--- config.mk ---
export PLATFORM = asap7
export DESIGN_NAME = store_buffer
export DESIGN_NICKNAME = d
export VERILOG_FILES = /design/src/rtl/store_buffer.sv
export SDC_FILE = /design/constraint.sdc
export NUM_CORES = 1
export LEC_CHECK = 0
export ABC_AREA = 0
export BUFFER_PORTS_ARGS = -buffer_cell BUFx2_ASAP7_75t_R
export CAP_MARGIN = 40
export CELL_PAD_IN_SITES_DETAIL_PLACEMENT = 1
export CELL_PAD_IN_SITES_GLOBAL_PLACEMENT = 2
export CORE_ASPECT_RATIO = 1.4
export CORE_MARGIN = 1.2
export CORE_UTILIZATION = 34
export CORNER = TC
export DETAILED_ROUTE_END_ITERATION = 12
export PLACE_DENSITY = 0.89
export SYNTH_ARGS = -nofsm -noshare
export SYNTH_HDL_FRONTEND = slang
export SYNTH_SLANG_ARGS = --single-unit
--- constraint.sdc ---
# times in ps, capacitances in fF
create_clock -name clk_i -period 256 [get_ports clk_i]
set_input_delay 25.6 -clock clk_i [delete_from_list [all_inputs] [get_ports clk_i]]
set_output_delay 25.6 -clock clk_i [all_outputs]
set_load 1 [all_outputs]
--- src/rtl/store_buffer.sv ---
// store_buffer: posted-store FIFO between a single-cycle CPU data port and a
// slower req/ack backing memory. Stores are queued and drained in order. A
// load that cannot be served from the buffer triggers one memory read while
// the CPU is stalled.
// Optional feature macro: STORE_FWD_EN. When defined, loads that match a
// buffered store are answered from the youngest matching entry. When it is
// undefined, there is no compare logic: a load waits for the buffer to drain
// completely and is then served by a memory read.
module store_buffer #(
    parameter int DEPTH = 4,
    parameter int AW    = 32,
    parameter int DW    = 32
) (
    input  logic                     clk_i,
    input  logic                     rst_i,
    input  logic [AW-1:0]            cpu_addr_i,
    input  logic [DW-1:0]            cpu_data_i,
    input  logic                     cpu_we_i,
    input  logic                     cpu_re_i,
    output logic [DW-1:0]            cpu_data_o,
    output logic                     cpu_stall_o,
    output logic                     mem_req_o,
    output logic                     mem_we_o,
    output logic [AW-1:0]            mem_addr_o,
    output logic [DW-1:0]            mem_data_o,
    input  logic                     mem_ack_i,
    input  logic [DW-1:0]            mem_rdata_i,
    output logic [$clog2(DEPTH):0]   count_o
);

    localparam int PW = $clog2(DEPTH);
    localparam int WW = AW - 2;
    localparam logic [PW:0] DEPTH_C = (PW+1)'(DEPTH);
    localparam logic [PW:0] ONE_C   = (PW+1)'(1);

    typedef enum logic [1:0] {
        IDLE  = 2'd0,
        WR    = 2'd1,
        RD    = 2'd2,
        RDONE = 2'd3
    } state_t;

    state_t          state_q, state_d;
    logic [PW-1:0]   wr_ptr_q, rd_ptr_q;
    logic [PW:0]     count_q, count_d;

    // Store slots hold word addresses only; byte offsets are irrelevant.
    logic [WW-1:0]   buf_addr_q [DEPTH];
    logic [DW-1:0]   buf_data_q [DEPTH];
    logic [DW-1:0]   rdata_q;

    logic            full, empty;
    logic            store_req, load_req, load_miss;
    logic            push, pop;
    logic            rd_from_idle, rd_after_pop;
    logic [WW-1:0]   cpu_word;

    // Byte offset bits are deliberately ignored (word granularity).
    logic            unused_byte_ofs;
    assign unused_byte_ofs = ^cpu_addr_i[1:0];

    assign cpu_word  = cpu_addr_i[AW-1:2];
    assign full      = (count_q == DEPTH_C);
    assign empty     = (count_q == '0);

    // A simultaneous store and load is treated as a store.
    assign store_req = cpu_we_i;
    assign load_req  = cpu_re_i && !cpu_we_i;

    // A pop happens only when the memory acknowledges the head write.
    assign pop       = (state_q == WR) && mem_ack_i;

    // When full, the store can still enter in the same cycle the head leaves.
    assign push      = store_req && (!full || pop);

`ifdef STORE_FWD_EN
    logic            load_hit;
    logic [DW-1:0]   fwd_data;

    // Search oldest to youngest so the youngest matching store wins.
    always_comb begin
        load_hit = 1'b0;
        fwd_data = '0;
        for (int i = 0; i < DEPTH; i++) begin
            if (((PW+1)'(i) < count_q) &&
                (buf_addr_q[rd_ptr_q + PW'(i)] == cpu_word)) begin
                load_hit = 1'b1;
                fwd_data = buf_data_q[rd_ptr_q + PW'(i)];
            end
        end
    end

    assign load_miss    = load_req && !load_hit;
    // Memory holds the current value of any word not in the buffer, so a miss
    // may read immediately even with other stores still queued.
    assign rd_from_idle = load_miss;
    assign rd_after_pop = load_miss;
`else
    // Without forwarding every load is served from memory, and only once the
    // buffer is empty so the read observes all older stores.
    assign load_miss    = load_req;
    assign rd_from_idle = load_req && empty;
    assign rd_after_pop = load_req && (count_q == ONE_C);
`endif

    // Stall a store into a full buffer unless a pop frees a slot this cycle;
    // stall a missing load until the cycle its read data is presented.
    always_comb begin
        cpu_stall_o = 1'b0;
        if (store_req && full && !pop) begin
            cpu_stall_o = 1'b1;
        end
        if (load_miss && (state_q != RDONE)) begin
            cpu_stall_o = 1'b1;
        end
    end

    // Load data: latched memory data in RDONE, otherwise a forwarded store.
    always_comb begin
        cpu_data_o = '0;
        if (state_q == RDONE) begin
            cpu_data_o = rdata_q;
        end
`ifdef STORE_FWD_EN
        else if (load_req && load_hit) begin
            cpu_data_o = fwd_data;
        end
`endif
    end

    // Occupancy next state from the push/pop pair.
    always_comb begin
        count_d = count_q;
        case ({push, pop})
            2'b10:   count_d = count_q + 1'b1;
            2'b01:   count_d = count_q - 1'b1;
            default: count_d = count_q;
        endcase
    end

    // Transaction FSM: next state and memory-side outputs, one request in flight.
    always_comb begin
        state_d    = state_q;
        mem_req_o  = 1'b0;
        mem_we_o   = 1'b0;
        mem_addr_o = '0;
        mem_data_o = '0;
        case (state_q)
            IDLE: begin
                if (rd_from_idle) begin
                    state_d = RD;
                end else if (!empty) begin
                    state_d = WR;
                end
            end
            WR: begin
                mem_req_o  = 1'b1;
                mem_we_o   = 1'b1;
                mem_addr_o = {buf_addr_q[rd_ptr_q], 2'b00};
                mem_data_o = buf_data_q[rd_ptr_q];
                // A waiting load is never allowed to cut in before this ack.
                if (mem_ack_i) begin
                    if (rd_after_pop) begin
                        state_d = RD;
                    end else if (count_q > ONE_C) begin
                        state_d = WR;
                    end else begin
                        state_d = IDLE;
                    end
                end
            end
            RD: begin
                mem_req_o  = 1'b1;
                // The stalled CPU holds its address, so this stays stable.
                mem_addr_o = {cpu_word, 2'b00};
                if (mem_ack_i) begin
                    state_d = RDONE;
                end
            end
            RDONE: begin
                if (!empty) begin
                    state_d = WR;
                end else begin
                    state_d = IDLE;
                end
            end
            default: state_d = IDLE;
        endcase
    end

    // Control registers: pointers, occupancy and FSM state.
    always_ff @(posedge clk_i) begin
        if (rst_i) begin
            wr_ptr_q <= '0;
            rd_ptr_q <= '0;
            count_q  <= '0;
            state_q  <= IDLE;
        end else begin
            if (push) begin
                wr_ptr_q <= wr_ptr_q + 1'b1;
            end
            if (pop) begin
                rd_ptr_q <= rd_ptr_q + 1'b1;
            end
            count_q <= count_d;
            state_q <= state_d;
        end
    end

    // Data registers: store slots and the read-return latch (no reset needed).
    always_ff @(posedge clk_i) begin
        if (push) begin
            buf_addr_q[wr_ptr_q] <= cpu_word;
            buf_data_q[wr_ptr_q] <= cpu_data_i;
        end
        if ((state_q == RD) && mem_ack_i) begin
            rdata_q <= mem_rdata_i;
        end
    end

    assign count_o = count_q;

    a_count_range: assert property (@(posedge clk_i) disable iff (rst_i)
        count_q <= DEPTH_C);
    a_no_empty_pop: assert property (@(posedge clk_i) disable iff (rst_i)
        pop |-> !empty);
    a_req_held: assert property (@(posedge clk_i) disable iff (rst_i)
        (mem_req_o && !mem_ack_i) |=> (mem_req_o && $stable(mem_we_o)));

endmodule

==> results of run 1 <==
[logic make-up after synthesis]
kind of cell              count (synthesis)  share of synthesized area, %
DFF                                     291                         43.23
AOI/OAI and AO/OA                       483                         25.68
xor gates and xnor gates                  5                        0.4085
buffers and inverters                   227                         8.452
and+or+nand+nor                         498                         22.21
other                                     1                       0.02228
[synth_stat cells, types with 17 or more instances]
cell type / instances
OA211x2: 95
NAND2x1: 375
BUFx4f: 17
OR2x2: 35
OA21x2: 282
BUFx2: 65
DFFHQNx1: 291
AO32x1: 33
AO21x1: 69
NOR2x1: 65
BUFx6f: 22
INVx1: 105
[metal layers]
layer / track usage (%) / part of all wire, % / wire, um
M2: 19.15 / 36 / 2097
M3: 20.82 / 55 / 3203
M4: 1.989 / 6.8 / 401
M5: 1.831 / 2.7 / 161
M6: 0 / 0 / 0
M7: 0 / 0 / 0
[critical path: stages, from the launching register on]
cell	delay (ps)
DFFHQNx3	78
BUFx6f	31
INVx11	17
BUFx8	34
NAND2x1	12
AO21x1	22
AO32x1	33
BUFx3	21
[power breakdown]
| group | internal, mW | switching, mW |
|---|---|---|
| combinational | 1.98 | 1.17 |
| sequential | 2.46 | 0.624 |
| clock | 0.614 | 0.501 |
| total | 5.05 | 2.30 |
[flip-flops by register name, summed over array words and instances, names as in the netlist, named ones only]
name / count
state_q: 2
rd_ptr_q: 2
rdata_q: 32
buf_addr_q: 120
wr_ptr_q: 2
buf_data_q: 128
count_o: 3
[area by class of cell]
class | count | area share, %
tie cells | 2 | 0.03127
clock buffers | 25 | 2.585
repair buffers | 682 | 25.11
clock inverters | 5 | 0.1772
flip-flops and latches | 291 | 30.35
inverters | 106 | 1.730
multi-input cells | 987 | 37.84
well taps | 208 | 2.168
[worst paths after layout]
kind / from / end / slack, ps / cells past startpoint
min reg2reg: rd_ptr_q[0] / flip-flop / 63 / 2
max reg2reg: count_o[0] / buf_addr_q[3][13] / -34 / 8
min: cpu_addr_i[31] / buf_addr_q[0][29] / 4 / 4
max: flip-flop / mem_addr_o[13] / -115 / 7
[per-stage QoR]
stage / hold slack [ps] / setup slack (ps) / std cells / utilization (%) / power (mW)
floorplan: 21.29 / -4.527 / 1506 / - / 4.933
detailed placement: 40.25 / -17.50 / 1896 / 38.39 / 5.435
global route: 2.909 / -123.4 / 2306 / 49.20 / 7.565
finish: 4.007 / -114.9 / 2306 / 49.20 / 7.344
CTS: 0.01896 / -107.9 / 2270 / 46.49 / 7.024
global placement: 39.61 / -15.13 / 1896 / 38.39 / 5.389
[timing repair]
item                                    CTS  global route
gates resized for setup                 256           195
endpoints found under the setup margin  214           371
hold buffers                            285             2
setup buffers                            25            11
hold endpoints to repair                291             6
gates cloned                             34            28
pin swaps                                16            18
==> results.txt, run 1 <==
Outcome: finished, violations left
Failing checks: negative setup slack
Type of the worst min-delay path: in2reg
Clock Latency Late Sink: 90 ps
RSZ-0062 raised after global routing: true
First drt pass iteration count: 4
Power per cell area: 26,250 mW/mm^2
CTS Buffer Depth: 3
Final min period: 370.9 ps
Synth area leaders: DFFHQNx1 (43%), NAND2x1 (17%), OA21x2 (15%)
DPL Wire Length: 3033 um
Vias per cell: 6.810
Largest net degree at the start of global routing: 65
Ant. Diodes: 0
Worst slew pin tran: 72.02 ps
Most common cell after layout, fill and taps aside: BUFx2
Flops & latches, synth: 291
Largest fanout on the critical path: 10
GPL Wtd Cong: 0.5308
Max-Cap Viols: 0
Area of the die: 700.1 um^2
Share of cells above drive strength 1: 63.73%
Fillers: 3,590
Post-synth top area cell: DFFHQNx1
Mean Syn Cell Area: 0.1304 um^2
WL/cell: 2.543 um
Worst EP required: 230 ps
Total vias in the final route: 15,703
Area grow syn2layout: 42.52%
Post-synthesis cell type count: 27
Final Skew: 9.740 ps
Placed Area: 218.3 um^2
Commonest non-fill, non-tap cells in the layout: BUFx2 (430), DFFHQNx1 (289), OA21x2 (282)
Top_reg_cell synth: DFFHQNx1
Post-route setup TNS: -13,004 ps
Detailed router's first-iteration violation count: 224
Row count: 104
Core Box Area: 568.6 um^2
Critical path class: reg2out
FFs w/ async S/R, synth: 0%
Grt total ovfl: 0
CP endpoint kind: output port
Net count, final: 2,188
Routed WL: 5864 um
I/O Pins: 203
Final instance area: 279.8 um^2
Fin. Hold Viols: 0
Max IR drop VDD: 0.009138 V
Fmax: 2696 MHz
Antenna viol nets, final: 0
Syn. warnings: 1
Clock Sink Count: 291
Fin. max-slew vios: 0
Syn Std Cell Area: 196.3 um^2
Tot GR Track Use: 9.136%
Reg clk slew, reported paths: 20 ps
Worst setup margin: -114.9 ps
I/O Buffers: 198
Post-synth top area share: 43.23%
FF/Latch Area: 84.91 um^2
Die X: 22.71 um
First-pass GRT wire length: 8278 um
Area of the multi-input gates: 105.9 um^2
Lkg Pwr: 297.0 nW
Max-slew headroom: 77.49%
Part of the Yosys area used for sequential elements: 43.23%
DRC violations left: 0
Synthesized instance count: 1,505
Crit path launch type: flip-flop
Final setup vio count: 342
Clk Tree Root Cell: BUFx8
Vias in the first global route: 15,387
Fin crit share: 144.9%
Crit path arrival time: 345 ps
Starting Density: 34.52%
CTS Buf Count: 17
H-tree levels: 1
Die height: 30.83 um
CTS tree: done
Note: power is estimated with default switching activity, not from simulation.
==> run 2, diff against run 1 <==
Clock period 256 ps to 340 ps, I/O delays scaled along.
==> run 2 against run 1 <==
Against the previous run:
- the flow still finishes with violations (negative setup slack)
- wire length decreased by 19%
- global-route usage decreased by 1.3 points
- via count decreased by 8.9%
- cell area decreased by 14%
- sequential share of layout area increased by 4.9 points
- combinational power decreased by 37%
- worst hold slack improved by 1.8 ps
- count of clock-buffer cells in the layout increased by 1
- power decreased by 32%
- first-iteration DRC count increased by 17%
- flip-flop and latch count unchanged
- core utilization decreased by 6.8 points
- critical path type unchanged
- largest power group is now sequential cells
==> results.txt, run 2 (synthesized netlist as in run 1, its figures left out) <==
Outcome: finished, violations left
Failing checks: negative setup slack
Fin. Hold Viols: 0
Final Skew: 8.669 ps
Max-Cap Viols: 0
Crit path arrival time: 344 ps
CP Cell Sequence: BUFx12f -> BUFx12f -> OR2x2 -> OA211x2 -> INVx1 -> AO32x1 -> BUFx3
WL/cell: 2.248 um
CP endpoint kind: output port
Most Frequent Cell on Critical Path: BUFx12f
Switching Power: 1.494 mW
Max FFs per register: 128
Grt total ovfl: 0
Power per cell area: 20,580 mW/mm^2
Worst setup path endpoint: mem_addr_o[17]
P_int: 3.466 mW
Fin. max-slew vios: 0
Max IR drop VDD: 0.005412 V
Max stage delay on crit path: 73 ps
R2R setup slack: 33 ps
End-of-flow core utilization: 42.38%
Lkg Pwr: 226.6 nW
Share of cells above drive strength 1: 50.91%
R2R Path Start: state_q[1]
Type of the worst min-delay path: in2reg
RSZ-0062 raised after global routing: true
Core Box Area: 568.6 um^2
Final setup vio count: 62
H-tree levels: 1
I/O Pins: 203
First drt pass iteration count: 3
Critical-path top delay cell: DFFHQNx3
Starting Density: 34.52%
Gate power share: 39.9%
Area of the die: 700.1 um^2
DPL Wire Length: 2925 um
Net Sw Frac: 30.12%
Total vias in the final route: 14,300
DRC violations left: 0
Largest fanout on the critical path: 23
Fillers: 3,500
Most common cell after layout, fill and taps aside: BUFx2
GPL Wtd Cong: 0.5217
Reg2reg end: buf_data_q[2][19]
Worst setup margin: -37.76 ps
Critical path class: reg2out
Vias in the first global route: 14,191
First-pass GRT wire length: 7287 um
Reg2reg path depth: 6
Area grow syn2layout: 22.76%
Seq pwr share: 44.6%
Final min period: 377.8 ps
CTS Buffer Depth: 3
Fin crit share: 111.1%
CTS tree: done
Clock Latency Late Sink: 89 ps
Vias per cell: 6.736
Clock Power Share: 15.5%
Reg clk slew, reported paths: 17 ps
Setup WS pre-CTS: 34.25 ps
Clock Sink Count: 291
CTS Buf Count: 17
Largest Register: buf_data_q
Detailed router's first-iteration violation count: 263
Clk Tree Root Cell: BUFx8
Routed WL: 4772 um
Row count: 104
Post-route setup TNS: -1303 ps
Tot GR Track Use: 7.867%
Die height: 30.83 um
Largest regs: buf_data_q: 128 flops, buf_addr_q: 120 flops, rdata_q: 32 flops
Worst EP required: 306 ps
Largest net degree at the start of global routing: 65
Commonest non-fill, non-tap cells in the layout: BUFx2 (389), NAND2x1 (373), DFFHQNx1 (289)
Net count, final: 2,005
Fmax: 2647 MHz
I/O Buffers: 198
Worst slew pin tran: 153.5 ps
Die X: 22.71 um
Ant. Diodes: 0
Crit path launch type: flip-flop
Max-slew headroom: 52.02%
Antenna viol nets, final: 0
run 2: power by group through the flow:
stage | logic (mW) | clock network, mW | registers, mW
2_1_floorplan | 1.49 | 0 | 2.21
3_3_place_gp | 1.75 | 0 | 2.24
3_5_place_dp | 1.77 | 0 | 2.25
4_1_cts | 1.93 | 0.781 | 2.21
5_1_grt | 2.09 | 0.807 | 2.24
6_report | 1.98 | 0.767 | 2.21
run 2: repair_timing:
action / in CTS / in global routing
endpoints found under the setup margin: 83 / 84
setup buffers: 7 / 6
hold endpoints to repair: 291 / 0
gates cloned: 3 / 9
pin swaps: 25 / 18
gates resized for setup: 42 / 66
hold buffers: 224 / 0
run 2: worst max-delay path, delay by kind of cell, from the launching register on:
family	cells	cell delay [ps]
buffers and inverters	4	79
flip-flops	1	73
AO/OA/AOI/OAI	2	61
AND/OR/NAND/NOR	1	30
run 2: final cells by class:
type	instances	area (um^2)	share of cell area, %
flip-flops and latches	291	84.91	35.24
multi-input cells	986	95.08	39.45
well taps	208	6.065	2.517
inverters	106	4.855	2.015
tie cells	2	0.08748	0.03630
clock inverters	4	0.4082	0.1694
repair buffers	500	43.07	17.87
clock buffers	26	6.517	2.704
run 2: worst min path at each step:
stage / start / to / depth (start not counted)
floorplan: rst_i / state_q[1] / 1
global placement: rst_i / state_q[1] / 2
detailed placement: rst_i / state_q[1] / 2
CTS: rst_i / state_q[1] / 5
global route: cpu_data_i[8] / buf_data_q[0][8] / 4
finish: rst_i / flip-flop / 4
run 2: metal layers:
layer / vias to the layer above / routed length, um / track usage [%]
M2: 7878 / 1841 / 17.01
M1: 5755 / - / -
M3: 540 / 2444 / 17.02
M4: 127 / 363 / 2.306
M7: - / 0 / 0
M6: 0 / 0 / 0
M5: 0 / 124 / 1.628
run 2: through the flow:
step | hold WS [ps] | cell area [um^2] | cells | power [mW]
3_3_place_gp | 48.22 | 211.3 | 1844 | 3.987
5_1_grt | 1.698 | 241.0 | 2123 | 5.133
3_5_place_dp | 48.29 | 211.3 | 1844 | 4.022
2_1_floorplan | 29.69 | 196.3 | 1506 | 3.709
4_1_cts | 0.3016 | 237.4 | 2108 | 4.923
6_report | 5.813 | 241.0 | 2123 | 4.959
==> run 3, diff against run 2 <==
Settings changed: CORE_UTILIZATION 34 to 30, GPL_ROUTABILITY_DRIVEN from default to 1, PLACE_DENSITY 0.89 to 0.82.
==> run 3 against run 2 <==
Against the previous run:
- the flow still finishes with violations (negative setup slack)
- critical path type unchanged
- wire length increased by 6.2%
- core utilization decreased by 4.2 points
- highest routed layer unchanged
- non-clock buffer count increased by 21
- register-to-register slack got worse by 26 ps
- worst hold slack improved by 0.079 ps
==> results.txt, run 3 (synthesized netlist as in run 1, its figures left out) <==
Outcome: finished, violations left
Failing checks: negative setup slack
End-of-flow core utilization: 38.23%
CP endpoint kind: output port
Crit path launch type: flip-flop
M4 Routed Length: 337 um
Ant. Diodes: 0
Largest net degree at the start of global routing: 65
I/O Pins: 203
Final setup vio count: 62
Final Skew: 8.268 ps
I/O Buffers: 198
Tot GR Track Use: 7.515%
H-tree levels: 1
Area grow syn2layout: 25.76%
Final min period: 375.4 ps
Largest fanout on the critical path: 6
DPL Wire Length: 2980 um
Commonest non-fill, non-tap cells in the layout: BUFx2 (383), NAND2x1 (374), DFFHQNx1 (289)
Max-Cap Viols: 0
Fin crit share: 110.4%
Fin. Hold Viols: 0
Fmax: 2664 MHz
Total vias in the final route: 14,511
Detailed router's first-iteration violation count: 190
Power per cell area: 20,510 mW/mm^2
Type of the worst min-delay path: in2reg
Area of the multi-input gates: 95.08 um^2
CTS tree: done
Row count: 111
Final instance area: 246.9 um^2
Vias in the first global route: 14,550
Setup WS pre-CTS: 37.87 ps
RSZ-0062 raised after global routing: true
Worst EP required: 306 ps
Net count, final: 2,027
FF/Latch Area: 84.91 um^2
Max-slew headroom: 46.79%
Total power: 5.064 mW
Post-Place Cells: 1,857
Fillers: 3,826
Placed Area: 212.6 um^2
Max FFs per register: 128
GPL Wtd Cong: 0.5177
Die X: 24.02 um
Hold Slack: 5.892 ps
Most common cell after layout, fill and taps aside: BUFx2
Die height: 32.67 um
Crit path arrival time: 341 ps
Fin. max-slew vios: 0
Final Non-Filler Cells: 2,159
Largest regs: buf_data_q: 128 flops, buf_addr_q: 120 flops, rdata_q: 32 flops
Antenna viol nets, final: 0
Grt total ovfl: 0
Max IR drop VDD: 0.009359 V
Post-route setup TNS: -1525 ps
Routed WL: 5070 um
Clock Latency Late Sink: 88 ps
WL/cell: 2.348 um
Vias per cell: 6.721
M2 WL: 1991 um
Critical path class: reg2out
Clk Tree Root Cell: BUFx8
Worst setup margin: -35.44 ps
Worst slew pin tran: 170.3 ps
Area of the die: 784.6 um^2
Lkg Pwr: 239.7 nW
Core Box Area: 645.7 um^2
Largest Register: buf_data_q
First-pass GRT wire length: 7738 um
CTS Buffer Depth: 3
Clock Sink Count: 291
First drt pass iteration count: 3
Starting Density: 30.40%
CTS Buf Count: 17
DRC violations left: 0
Share of cells above drive strength 1: 51.16%
M3 WL: 2585 um
Reg clk slew, reported paths: 20 ps
run 3: changes by cell type in the layout (fill, tap and decap cells not counted), sizes merged:
cell and change:
BUF +22, CKINVDC +1, INV -1
run 3: worst paths after layout:
kind | startpoint | endpoint | slack [ps] | depth (start not counted)
setup reg to reg | state_q[0] | buf_data_q[0][30] | 7 | 7
setup / recovery | flip-flop | mem_addr_o[11] | -35 | 7
hold / removal | cpu_data_i[16] | buf_data_q[0][16] | 6 | 4
hold reg to reg | buf_addr_q[0][19] | buf_addr_q[0][19] | 65 | 2
run 3: report_power, final:
part           switching, mW  total (mW)  leakage, nW  internal [mW]
registers              0.361        2.21         66.3           1.85
clock network          0.371       0.809         11.3          0.438
logic                  0.785        2.04          162           1.26
run 3: critical path: stages (launching register included):
cell	delay [ps]
DFFHQNx3	81
BUFx6f	33
BUFx12f	21
OR2x2	23
OA211x2	36
INVx1	9
AO32x1	27
BUFx3	20
run 3: final cells by class:
| type | instances | share of cell area, % |
|---|---|---|
| Clock buffer | 27 | 2.835 |
| Clock inverter | 3 | 0.2481 |
| Inverter | 106 | 1.937 |
| Multi-Input combinational cell | 986 | 38.51 |
| Sequential cell | 291 | 34.40 |
| Tap cell | 222 | 2.622 |
| Tie cell | 2 | 0.03544 |
| Timing Repair Buffer | 521 | 19.38 |
| Timing Repair inverter | 1 | 0.03544 |
run 3: what timing repair did:
| action | 4_1_cts | 5_1_grt |
|---|---|---|
| setup buffers | 14 | 10 |
| gates cloned | 17 | 6 |
| endpoints found under the hold margin | 291 | 0 |
| setup endpoints to repair | 86 | 87 |
| pin swaps | 21 | 26 |
| gates resized for setup | 96 | 53 |
| hold buffers | 225 | 0 |
run 3: per-layer routing:
layer | track usage [%] | vias up | part of all wire, %
M1 | - | 5799 | -
M2 | 16.06 | 8017 | 39
M3 | 16.53 | 567 | 51
M4 | 1.907 | 128 | 6.6
M5 | 1.711 | 0 | 3.1
M6 | 0 | 0 | 0
M7 | 0 | - | 0
